--- src/rtl/alu_arb_pkg.sv ---
// Shared definitions for the two-requester ALU arbiter: widths, ALU op codes,
// flag bit positions and the arbiter FSM state type.
package alu_arb_pkg;

    localparam int DATA_W = 32;
    localparam int CTRL_W = 2;
    localparam int FLAG_W = 4;

    typedef enum logic [CTRL_W-1:0] {
        ALU_ADD = 2'b00,
        ALU_SUB = 2'b01,
        ALU_AND = 2'b10,
        ALU_OR  = 2'b11
    } alu_ctrl_e;

    localparam int FLAG_N = 3;
    localparam int FLAG_Z = 2;
    localparam int FLAG_C = 1;
    localparam int FLAG_V = 0;

    typedef enum logic [1:0] {
        S_IDLE = 2'b00,
        S_EXEC = 2'b01,
        S_RESP = 2'b10
    } state_e;

endpackage

--- src/rtl/alu_arbiter_alu.sv ---
// Purely combinational 32-bit ALU (ADD/SUB/AND/OR) producing {N,Z,C,V} flags.
// Carry is bit 32 of the 33-bit unsigned add/sub; logic ops clear C and V.
module alu_arbiter_alu
    import alu_arb_pkg::*;
(
    input  logic [DATA_W-1:0] srca,
    input  logic [DATA_W-1:0] srcb,
    input  logic [CTRL_W-1:0] ctrl,
    output logic [DATA_W-1:0] result,
    output logic [FLAG_W-1:0] flag
);

    logic signed [DATA_W-1:0] a_s;
    logic signed [DATA_W-1:0] b_s;
    logic signed [DATA_W-1:0] r_s;
    logic        [DATA_W:0]   wide;
    logic                     carry;
    logic                     ovf;

    function automatic logic add_ovf(input logic signed [DATA_W-1:0] a,
                                     input logic signed [DATA_W-1:0] b,
                                     input logic signed [DATA_W-1:0] r);
        return (a[DATA_W-1] == b[DATA_W-1]) && (r[DATA_W-1] != a[DATA_W-1]);
    endfunction

    function automatic logic sub_ovf(input logic signed [DATA_W-1:0] a,
                                     input logic signed [DATA_W-1:0] b,
                                     input logic signed [DATA_W-1:0] r);
        return (a[DATA_W-1] != b[DATA_W-1]) && (r[DATA_W-1] != a[DATA_W-1]);
    endfunction

    function automatic logic [FLAG_W-1:0] pack_flags(input logic [DATA_W-1:0] r,
                                                     input logic c,
                                                     input logic v);
        logic [FLAG_W-1:0] f;
        f         = '0;
        f[FLAG_N] = r[DATA_W-1];
        f[FLAG_Z] = (r == '0);
        f[FLAG_C] = c;
        f[FLAG_V] = v;
        return f;
    endfunction

    always_comb begin
        a_s   = $signed(srca);
        b_s   = $signed(srcb);
        wide  = '0;
        r_s   = '0;
        carry = 1'b0;
        ovf   = 1'b0;
        case (ctrl)
            ALU_ADD: begin
                wide  = {1'b0, srca} + {1'b0, srcb};
                r_s   = $signed(wide[DATA_W-1:0]);
                carry = wide[DATA_W];
                ovf   = add_ovf(a_s, b_s, r_s);
            end
            ALU_SUB: begin
                // C is the raw bit 32, i.e. a borrow indicator (set when srca < srcb)
                wide  = {1'b0, srca} - {1'b0, srcb};
                r_s   = $signed(wide[DATA_W-1:0]);
                carry = wide[DATA_W];
                ovf   = sub_ovf(a_s, b_s, r_s);
            end
            ALU_AND: r_s = a_s & b_s;
            ALU_OR:  r_s = a_s | b_s;
            default: r_s = '0;
        endcase
        result = $unsigned(r_s);
        flag   = pack_flags($unsigned(r_s), carry, ovf);
    end

endmodule

--- src/rtl/alu_arbiter.sv ---
// Two-requester round-robin front end sharing one ALU; one op in flight (IDLE->EXEC->RESP).
// Optional sticky flag register enabled by defining ALU_ARB_FLAGREG_EN.
module alu_arbiter
    import alu_arb_pkg::*;
(
    input  logic        clk,
    input  logic        reset,
    input  logic        req0_valid,
    output logic        req0_ready,
    input  logic [31:0] req0_srca,
    input  logic [31:0] req0_srcb,
    input  logic [1:0]  req0_ctrl,
    input  logic        req1_valid,
    output logic        req1_ready,
    input  logic [31:0] req1_srca,
    input  logic [31:0] req1_srcb,
    input  logic [1:0]  req1_ctrl,
    output logic        rsp_valid,
    input  logic        rsp_ready,
    output logic        rsp_id,
    output logic [31:0] rsp_result,
    output logic [3:0]  rsp_flag,
    output logic [3:0]  flags_q
);

    state_e             state;
    state_e             state_nxt;
    logic               last_grant;
    logic               grant_vld;
    logic               grant_id;
    logic               vld_p0;
    logic               vld_p1;

    logic [DATA_W-1:0]  srca_p0;
    logic [DATA_W-1:0]  srcb_p0;
    logic [CTRL_W-1:0]  ctrl_p0;
    logic               id_p0;

    logic [DATA_W-1:0]  alu_result;
    logic [FLAG_W-1:0]  alu_flag;

    always_ff @(posedge clk) begin
        if (reset) state <= S_IDLE;
        else       state <= state_nxt;
    end

    always_comb begin
        state_nxt = state;
        case (state)
            S_IDLE:  if (grant_vld) state_nxt = S_EXEC;
            S_EXEC:  state_nxt = S_RESP;
            S_RESP:  if (rsp_ready) state_nxt = S_IDLE;
            default: state_nxt = S_IDLE;
        endcase
    end

    // Grant only in IDLE; on a tie the requester that was not served last wins.
    always_comb begin
        grant_vld = 1'b0;
        grant_id  = 1'b0;
        if (state == S_IDLE) begin
            if (req0_valid && req1_valid) begin
                grant_vld = 1'b1;
                grant_id  = ~last_grant;
            end else if (req0_valid) begin
                grant_vld = 1'b1;
                grant_id  = 1'b0;
            end else if (req1_valid) begin
                grant_vld = 1'b1;
                grant_id  = 1'b1;
            end
        end
        req0_ready = grant_vld && !grant_id;
        req1_ready = grant_vld &&  grant_id;
        vld_p0     = (state == S_EXEC);
        vld_p1     = (state == S_RESP);
    end

    always_ff @(posedge clk) begin
        if (reset)          last_grant <= 1'b1;
        else if (grant_vld) last_grant <= grant_id;
    end

    // ---- stage p0: operands captured on the request handshake ----
    always_ff @(posedge clk) begin
        if (grant_vld) begin
            srca_p0 <= grant_id ? req1_srca : req0_srca;
            srcb_p0 <= grant_id ? req1_srcb : req0_srcb;
            ctrl_p0 <= grant_id ? req1_ctrl : req0_ctrl;
            id_p0   <= grant_id;
        end
    end

    alu_arbiter_alu u_alu (
        .srca   (srca_p0),
        .srcb   (srcb_p0),
        .ctrl   (ctrl_p0),
        .result (alu_result),
        .flag   (alu_flag)
    );

    // ---- stage p1: response registers, loaded only at the end of EXEC ----
    always_ff @(posedge clk) begin
        if (reset) begin
            rsp_id     <= 1'b0;
            rsp_result <= '0;
            rsp_flag   <= '0;
        end else if (vld_p0) begin
            rsp_id     <= id_p0;
            rsp_result <= alu_result;
            rsp_flag   <= alu_flag;
        end
    end

    assign rsp_valid = vld_p1;

`ifdef ALU_ARB_FLAGREG_EN
    always_ff @(posedge clk) begin
        if (reset)                       flags_q <= '0;
        else if (rsp_valid && rsp_ready) flags_q <= rsp_flag;
    end
`else
    assign flags_q = '0;
`endif

endmodule

--- config.mk ---
export PLATFORM = asap7
export DESIGN_NAME = alu_arbiter
export DESIGN_NICKNAME = d
export VERILOG_FILES = /design/src/rtl/alu_arb_pkg.sv /design/src/rtl/alu_arbiter_alu.sv /design/src/rtl/alu_arbiter.sv
export SDC_FILE = /design/constraint.sdc
export NUM_CORES = 1
export LEC_CHECK = 0
export BUFFER_PORTS_ARGS = -buffer_cell BUFx2_ASAP7_75t_R
export CAP_MARGIN = 30
export CORE_MARGIN = 1
export CORE_UTILIZATION = 50
export CORNER = TC
export CTS_CLUSTER_DIAMETER = 5
export CTS_CLUSTER_SIZE = 20
export DETAILED_ROUTE_END_ITERATION = 10
export PLACE_DENSITY = 0.72
export REMOVE_ABC_BUFFERS = 1
export SETUP_SLACK_MARGIN = 2.0
export SLEW_MARGIN = 20
export SYNTH_ARGS = -nofsm -noshare
export SYNTH_HDL_FRONTEND = slang
export SYNTH_HIERARCHICAL = 1
export SYNTH_MINIMUM_KEEP_SIZE = 0
export SYNTH_SLANG_ARGS = --single-unit
--- constraint.sdc ---
# times in ps, capacitances in fF
create_clock -name clk -period 1714 [get_ports clk]
set_clock_uncertainty 20 [all_clocks]
set_input_delay 257.1 -clock clk [delete_from_list [all_inputs] [get_ports clk]]
set_output_delay 257.1 -clock clk [all_outputs]
set_load 0.5 [all_outputs]
* Word level (Yosys, flattened, before mapping) *
Index checks and enable logic that the tools add are counted.

operators by class
  bitwise operators = 3
  mux-type cells = 16
  eq/ne operators = 11
  add/sub/neg operators = 2
  reduce and logical (&&, ||, !) cells = 10

operators with widths
  operator              number
  $pmux W32 S4          1
  $mux W32              2
  $add A32 B32 Y33      1
  $sub A32 B32 Y33      1
  $and A32 B32 Y32      1
  $logic_not A32 Y1     1
  $or A32 B32 Y32       1
  $mux W1               7
  $eq A2 B2 Y1 const B  3
  $mux W2               3
  $pmux W2 S3           1
  $logic_and A1 B1 Y1   5
  $eq A2 B1 Y1 const B  2
  $logic_not A2 Y1      2
  $pmux W1 S2           2
  $ne A1 B1 Y1          3
  $ne A2 B1 Y1 const B  1
  $ne A2 B2 Y1 const B  1
  $reduce_and A2 Y1     1
  $eq A1 B1 Y1          1
  $logic_not A1 Y1      1
  $not A1 Y1            1

word-level totals
  output and inout bits = 44
  input port bits = 137
  bits in registers = 107

* Longest topological paths before layout *
Gate-level depths: netlist (run 1).

  depth in word-level cells = 6
  depth in mapped cells = 17
  depth with buffers taken out = 16

* Cells and area by module *
Netlist (run 1), hierarchy kept.

by module, submodules not included
  module           area an instance (um^2)  times used  sequential area each (um^2)  cells each
  alu_arbiter_alu  85.541                   1           0.000                        829
  alu_arbiter      69.722                   1           31.201                       562

* Worst setup path before layout (run 1) *
No wires, ideal clock.

  path type = input to output
  from = input port req1_valid
  to = output port req1_ready
  arrival time = 376.0 ps
  stages = 5
  path buffers = 2
  setup slack = 1,060.9 ps
  cell sequence = AND3x1 > OAI21x1 > INVx3 > BUFx6f > BUFx12f

between the ends
  cells in the longest elaborated chain, start to end = 5

RTL lines
  item                   line               RTL
  start, declared        alu_arbiter.sv:13  input logic req1_valid,
  $mux W1                alu_arbiter.sv:68  end else if (req1_valid) begin
  $mux W1                alu_arbiter.sv:65  end else if (req0_valid) begin
  $mux W1                alu_arbiter.sv:62  if (req0_valid && req1_valid) begin
  $mux W1                alu_arbiter.sv:61  if (state == S_IDLE) begin
  $logic_and A1 B1 Y1 *  alu_arbiter.sv:74  req1_ready = grant_vld && grant_id;
  end, declared          alu_arbiter.sv:14  output logic req1_ready,

Mark *: on every way between the ends. The rest lies on a longest branch, timed or not.

* Worst setup path after layout (run 1) *
  from = input port req0_valid
  to = output port req1_ready

between the ends
  cells in the longest elaborated chain, start to end = 4

RTL lines
  item                                                   line                                  RTL
  start, declared                                        alu_arbiter.sv:8                      input logic req0_valid,
  $mux W1 / $logic_and A1 B1 Y1 (equally long branches)  alu_arbiter.sv:65, alu_arbiter.sv:62
  $mux W1                                                alu_arbiter.sv:62
  $mux W1                                                alu_arbiter.sv:61
  $logic_and A1 B1 Y1 *                                  alu_arbiter.sv:74

Marks and branches as above.

==> flow_summary.yaml, run 1 <==
timing:
  timing.final.crit_share: 0.4916
  fin_tns_setup_ps: 0
  rsz0062_at_grt: "false"
  timing.max_slew.rel_slack: 0.1962
  tightestPinTransition_ps: 257.2
  fmax_mhz: 1187
  hold_viol_final: 0
  period_minus_slack_ps: 842.5
  slew_viol_final: 0
  setup_viol: 0
cts:
  cts_buffers: 9
  cts_tree: "built"
  clk_path_buf_depth: 2
  clockRootBuffer: "BUFx4"
  post-cts-setup-buffers: 0
  cts_sinks: 107
  hold_buffers: 0
  h-tree-depth: 3
  cts_resized: 0
  clk_latency_ps: 73
  clk_pin_slew_ps: 32
worst_setup_path:
  cp.arrival_ps: 565
  critPathMaxFanout: 52
  crit_path_end_kind: "output port"
  slowest_stage: "OAI21x1"
  cp_common_cell: "BUFx2"
  critical-path-max-stage-delay_ps: 85
  required_ps: 1437
  setup.worst_path.class: "in2out"
  path_cells: "BUFx2, INVx1, OAI21x1, INVx3, BUFx2"
  startpoint_type: "primary input"
die:
  die_y_um: 19.62
  die_w_um: 19.62
  num_rows: 64
  io-pin-count: 181
  core_um2: 303.3
  start_util: 0.5120
  fp.dieArea_um2: 385.0
place:
  place.gp.congestion: 0.6196
  port_buffers: 176
  hpwl_um: 2845
logic_synthesis:
  synth.area.top_cells: "DFFHQNx1 20%, AO21x1 9.1%, OA211x2 6.7%"
  async_reset_ff_frac: 0
  syn_inst: 1391
  ys_warn_count: 33
  synth_common_cells: "171 x INVx1, 162 x AO21x1, 121 x BUFx2"
  ys.flop_type: "DFFHQNx1"
  seq_area_frac_synth: 0.2010
  synth_top_area_share: 0.2010
  syn_area_per_cell_um2: 0.1116
  yosysMostFrequentCell: "INVx1"
  syn_area_um2: 155.3
  synth_seq_cells: 107
  synth_area_leader_cell: "DFFHQNx1"
  synth_cell_types: 47
finish:
  area_delta_synth_final_pct: 5.832
  diodes: 0
  drive_gt1_frac: 0.4355
  finalNetCount: 1592
  nFillCells: 1712
  final_core_util: 0.5418
drt:
  detail-route-antenna-nets: 0
  viasPerCell: 8.274
  drc: 0
  finalWirelength_um: 3820
  wire_per_inst_um: 2.409
  vias: 13122
  drt_iter0_markers: 454
  drt_pass1_iterations: 4
grt:
  gr-total-overflow: 0
  grt_usage: 0.1168
  grt_pass1_vias: 11705
  grt_start_max_net_pins: 86
  grt_pass1_wl_um: 5860
power_and_ir_drop:
  total_power_mw: 0.5070
  peakVddDrop_v: 0.0007745
  pwr-share-comb: 0.721
  power_density_mw_per_mm2: 3086
  clkPwrFrac: 0.080
  p_sw_frac: 0.4515
  seq_power_share: 0.199
  leakage_nw: 129.3
  net-switching-power_mw: 0.2289
  p_int_mw: 0.2780
flow_run:
  cap_viol_max_count: 0
status:
  status: "finished, final reports clean"
min_path:
  hold_class: "reg2reg"
==> state kept, by name (all words and copies together) (netlist names) <==
name and count:
ctrl_p0 2, id_p0 1, last_grant 1, rsp_flag 4, rsp_id 1, rsp_result 32
srca_p0 32, srcb_p0 32, state 2
==> worst max-delay path, delay by kind of cell <==
kind	cells	cell delay (ps)
buffers and inverters	4	213
AO/OA/AOI/OAI	1	85
==> placed cells by master (no fill, tap or decap), types with 6 or more instances in the layout <==
| master | n |
|---|---|
| AND4x1 | 11 |
| AO21x1 | 162 |
| AND3x1 | 37 |
| OAI22x1 | 6 |
| OA21x2 | 87 |
| AO22x1 | 15 |
| INVx1 | 170 |
| MAJx2 | 61 |
| OR3x1 | 61 |
| AO21x2 | 7 |
| NOR3x1 | 6 |
| AO221x1 | 35 |
| XOR2x2 | 22 |
| BUFx3 | 9 |
| AO31x2 | 6 |
| DFFHQNx1 | 107 |
| BUFx4 | 9 |
| OR2x2 | 34 |
| AND2x2 | 90 |
| NOR2x1 | 38 |
| AO32x1 | 53 |
| OA211x2 | 89 |
| OR4x1 | 14 |
| AOI22x1 | 7 |
| BUFx2 | 176 |
| XNOR2x2 | 22 |
| NAND2x1 | 34 |
| AOI21x1 | 17 |
| OAI21x1 | 27 |
==> power groups by stage <==
stage               sequential [mW]  combinational (mW)  clock (mW)
floorplan                     0.104               0.310           0
global placement              0.104               0.357           0
detailed placement            0.104               0.360           0
CTS                           0.101               0.361      0.0410
global route                  0.101               0.379      0.0432
finish                        0.101               0.366      0.0408
==> per-layer routing <==
layer  vias up  global-route usage  routed length [um]
M1        5070                   -                   -
M2        6964              0.2797                1519
M3         965              0.2277                1778
M4         121             0.03236                 401
M5           2             0.02764                 120
M6           0                   0                   1
M7           -                   0                   0
==> logic make-up after synthesis <==
kind of cell,count (synthesis),share of synthesized area
compound gates,530,0.3828
simple gates,335,0.1970
buf+inv,310,0.1182
flops,107,0.2010
fa+ha+maj,63,0.05418
xor+xnor,45,0.04658
other cells,1,0.0002817
==> layout make-up <==
cell class                 instances  area (um^2)  area share
clock inverter                     7        1.123    0.006832
timing repair buffer             186        13.94     0.08483
inverter                         172        7.567     0.04605
tie                                4       0.1750    0.001065
tap                              128        3.732     0.02272
multi-input combinational        973        105.7      0.6430
clock buffer                       9       0.9185    0.005590
sequential                       107        31.20      0.1899
==> path summary, 6_finish.rpt <==
path	endpoint	cells past startpoint	startpoint	slack [ps]
hold / removal	id_p0	2	id_p0	47
setup / recovery	req1_ready	5	req0_valid	871
setup reg to reg	rsp_flag[2]	13	ctrl_p0[0]	1000
hold reg to reg	id_p0	2	id_p0	47
==> per-stage QoR <==
stage	std cells	setup slack (ps)	hold WS [ps]	instance area [um^2]
final	1586	871.5	46.70	164.3
after CTS	1585	872.4	45.99	164.0
after global placement	1569	874.2	46.74	162.0
after detailed placement	1569	872.4	46.80	162.0
after global routing	1586	853.3	48.89	164.3
after floorplan	1256	945.4	43.81	144.6
Note: power is estimated with default switching activity, not from simulation.
==> inputs of run 2 (changes only) <==
--- a/config.mk
+++ b/config.mk
@@ -5,6 +5,7 @@
 export SDC_FILE = /design/constraint.sdc
 export NUM_CORES = 1
 export LEC_CHECK = 0
+export ABC_AREA = 1
 export BUFFER_PORTS_ARGS = -buffer_cell BUFx2_ASAP7_75t_R
 export CAP_MARGIN = 30
 export CORE_MARGIN = 1
@@ -13,7 +14,7 @@
 export CTS_CLUSTER_DIAMETER = 5
 export CTS_CLUSTER_SIZE = 20
 export DETAILED_ROUTE_END_ITERATION = 10
-export PLACE_DENSITY = 0.72
+export PLACE_DENSITY = 0.71
 export REMOVE_ABC_BUFFERS = 1
 export SETUP_SLACK_MARGIN = 2.0
 export SLEW_MARGIN = 20
==> constraint.sdc (replaced) <==
# times in ps, capacitances in fF
create_clock -name clk -period 840 [get_ports clk]
set_clock_uncertainty 20 [all_clocks]
set_input_delay 126 -clock clk [delete_from_list [all_inputs] [get_ports clk]]
set_output_delay 126 -clock clk [all_outputs]
set_load 0.5 [all_outputs]
==> run 2 against run 1 <==
  * Via count up 7.7%
  * Synthesized cell count is 28% higher
  * Utilization about the same
  * Sequential share of layout area is 3.4 points lower
  * Total power rose by 130%
  * Design area rose by 21%
  * Largest power group unchanged
==> flow_summary.yaml, run 2 <==
status:
  status: "finished, final reports clean"
logic_synthesis:
  syn_area_um2: 185.4
  synth_common_cells: "336 x INVx1, 270 x OAI21x1, 261 x NAND2x1"
  synth-compound-area-share: 0.3406
  syn_inst: 1776
  yosysMostFrequentCell: "INVx1"
  synth.area.top_cells: "OAI21x1 17%, DFFHQNx1 17%, NAND2x1 12%"
  ys.flop_type: "DFFHQNx1"
  seq_area_frac_synth: 0.1683
  synth_top_area_share: 0.1698
  synth_comb_area_leader: "compound AO/OA/AOI/OAI gates"
  async_reset_ff_frac: 0
  synth_cell_types: 40
  synth_area_leader_cell: "OAI21x1"
  ys_warn_count: 33
  synth_seq_cells: 107
  synthAdderAreaFrac: 0.004325
  syn_area_per_cell_um2: 0.1044
  synthXorXnorAreaFrac: 0.03405
  yosys.area_share.simple: 0.3347
worst_setup_path:
  critical-path-max-stage-delay_ps: 79
  setup.worst_path.class: "reg2reg"
  cp_num_cells: 16
  reg2reg_to: "rsp_flag[2]"
  worst-path-buf-inv: 3
  rrSetupSlack_ps: 299
  worstRegToRegCells: 16
  r2r_start: "ctrl_p0[0]"
  cp.arrival_ps: 594
  crit_family: "buffers and inverters"
  required_ps: 893
  slowest_stage: "INVx2"
  critPathMaxFanout: 19
  startpoint_type: "flop"
  crit_path_end_kind: "flop"
  path_cells: "INVx1, INVx2, NOR2x1, BUFx3, AOI22x1, NAND2x1, NOR2x1, NAND2x1, NOR3x1, NAND2x1, NOR2x1, NAND3x1, NOR3x1, NAND2x2, NOR3x2, OA21x2"
power_and_ir_drop:
  clkPwrFrac: 0.082
  net-switching-power_mw: 0.6501
  power_density_mw_per_mm2: 5943
  p_int_mw: 0.5359
  seq_power_share: 0.172
  leakage_nw: 149.4
  pwr-share-comb: 0.747
  p_sw_frac: 0.5481
  peakVddDrop_v: 0.001646
drt:
  vias: 14128
  wl_m4_um: 408
  detail-route-antenna-nets: 0
  viasPerCell: 6.888
  finalWirelength_um: 4151
  drc: 0
  wl_m2_um: 1712
  routed.top_layer: "M5"
  wl_m3_um: 1922
  drt_iter0_markers: 192
  wire_per_inst_um: 2.024
  drt_pass1_iterations: 4
finish:
  design_area_um2: 199.6
  final_core_util: 0.5416
  area_delta_synth_final_pct: 7.635
  nFillCells: 2124
  layout_commonest_cell: "INVx1"
  layout_common_cells: "336 x INVx1, 270 x OAI21x1, 261 x NAND2x1"
  finalNetCount: 2043
  drive_gt1_frac: 0.2404
  diodes: 0
  stdcell_count: 2051
  top_regs: "rsp_result (32), srca_p0 (32), srcb_p0 (32)"
cts:
  cts_sinks: 107
  clk_path_buf_depth: 2
  hold_buffers: 0
  clockRootBuffer: "BUFx4"
  clk_pin_slew_ps: 36
  cts_resized: 0
  post-cts-setup-buffers: 0
  clk_latency_ps: 74
  cts_buffers: 9
  h-tree-depth: 3
  cts_tree: "built"
timing:
  setup_viol: 0
  period_minus_slack_ps: 540.6
  timing.final.crit_share: 0.6436
  hold_viol_final: 0
  tightestPinTransition_ps: 252.5
  rsz0062_at_grt: "false"
  slew_viol_final: 0
  fin_ws_ps: 299.4
  timing.max_slew.rel_slack: 0.2110
  fmax_mhz: 1850
min_path:
  hold_class: "reg2reg"
  min_delay_path_depth: 2
  hp-start: "id_p0"
  min_to: "rsp_id"
grt:
  grt_pass1_wl_um: 6495
  gr-total-overflow: 0
  grt_start_max_net_pins: 69
  grt_pass1_vias: 13169
  grt_usage: 0.1118
die:
  die_w_um: 21.26
  core_um2: 368.5
  num_rows: 71
  die_y_um: 21.26
  io-pin-count: 181
  start_util: 0.5032
  fp.dieArea_um2: 451.9
place:
  port_buffers: 176
  place.gp.congestion: 0.6506
  hpwl_um: 3477
  dp_slack_ps: 307.0
  dp.cells: 2033
  postPlaceCellArea_um2: 197.0
flow_run:
  cap_viol_max_count: 0
[run 2: cell count changes in the layout (fill, tap and decap cells not counted), sizes merged, moves of 52 or more]
cell   previous run  this run
NAND2            35       278
OAI21            27       270
NOR2             38       238
INV             177       347
AO21            169        34
AOI21            17       128
OA211            89        13
MAJ              61         3
OR3              61         8
AO32             53         1
[run 2: how the worst max path moves through the flow]
stage,from,end,slack (ps)
after global placement,ctrl_p0[0],rsp_flag[2],311
final,ctrl_p0[0],rsp_flag[2],299
after global routing,state[1],req1_ready,282
after floorplan,req0_valid,req1_ready,-118
after CTS,state[1],req1_ready,293
after detailed placement,ctrl_p0[0],rsp_flag[2],307
[run 2: metal layers]
metal / track usage / up-vias
M2: 0.2722 / 7537
M6: 0 / 0
M7: 0 / -
M4: 0.03216 / 109
M5: 0.02334 / 0
M3: 0.2163 / 674
M1: - / 5808
[run 2: power groups by stage]
stage | logic (mW) | registers (mW) | clock network (mW)
floorplan | 0.770 | 0.210 | 0
global placement | 0.873 | 0.210 | 0
detailed placement | 0.881 | 0.210 | 0
CTS | 0.882 | 0.204 | 0.0989
global route | 0.927 | 0.205 | 0.103
finish | 0.886 | 0.204 | 0.0971
[run 2: cells by family (layout without fill, tap and decap cells)]
kind of cell / Yosys count / after routing
xor+xnor: 39 / 39
flops: 107 / 107
other cells: 1 / 4
fa+ha+maj: 5 / 5
simple gates: 647 / 647
compound gates: 558 / 558
buf+inv: 419 / 549
[run 2: area by class of cell]
type / instances / area [um^2] / share of cell area
Multi-Input combinational cell: 1249 / 132.3 / 0.6631
Sequential cell: 107 / 31.20 / 0.1563
Inverter: 344 / 15.18 / 0.07605
Timing Repair Buffer: 189 / 14.26 / 0.07144
Tap cell: 142 / 4.141 / 0.02075
Clock buffer: 12 / 1.633 / 0.008182
Clock inverter: 4 / 0.6561 / 0.003287
Tie cell: 4 / 0.1750 / 0.0008766
[run 2: tightest hold or removal path, stage by stage, from the launching register on]
cell	delay [ps]
DFFHQNx1	53
INVx1	12
OA21x2	24
[run 2: stage by stage]
step | TNS [ps] | power (mW) | hold slack [ps]
4_1_cts | 0 | 1.185 | 45.11
5_1_grt | 0 | 1.236 | 42.55
2_1_floorplan | -2697 | 0.9797 | 44.16
6_report | 0 | 1.186 | 42.39
3_3_place_gp | 0 | 1.083 | 49.48
3_5_place_dp | 0 | 1.091 | 50.87
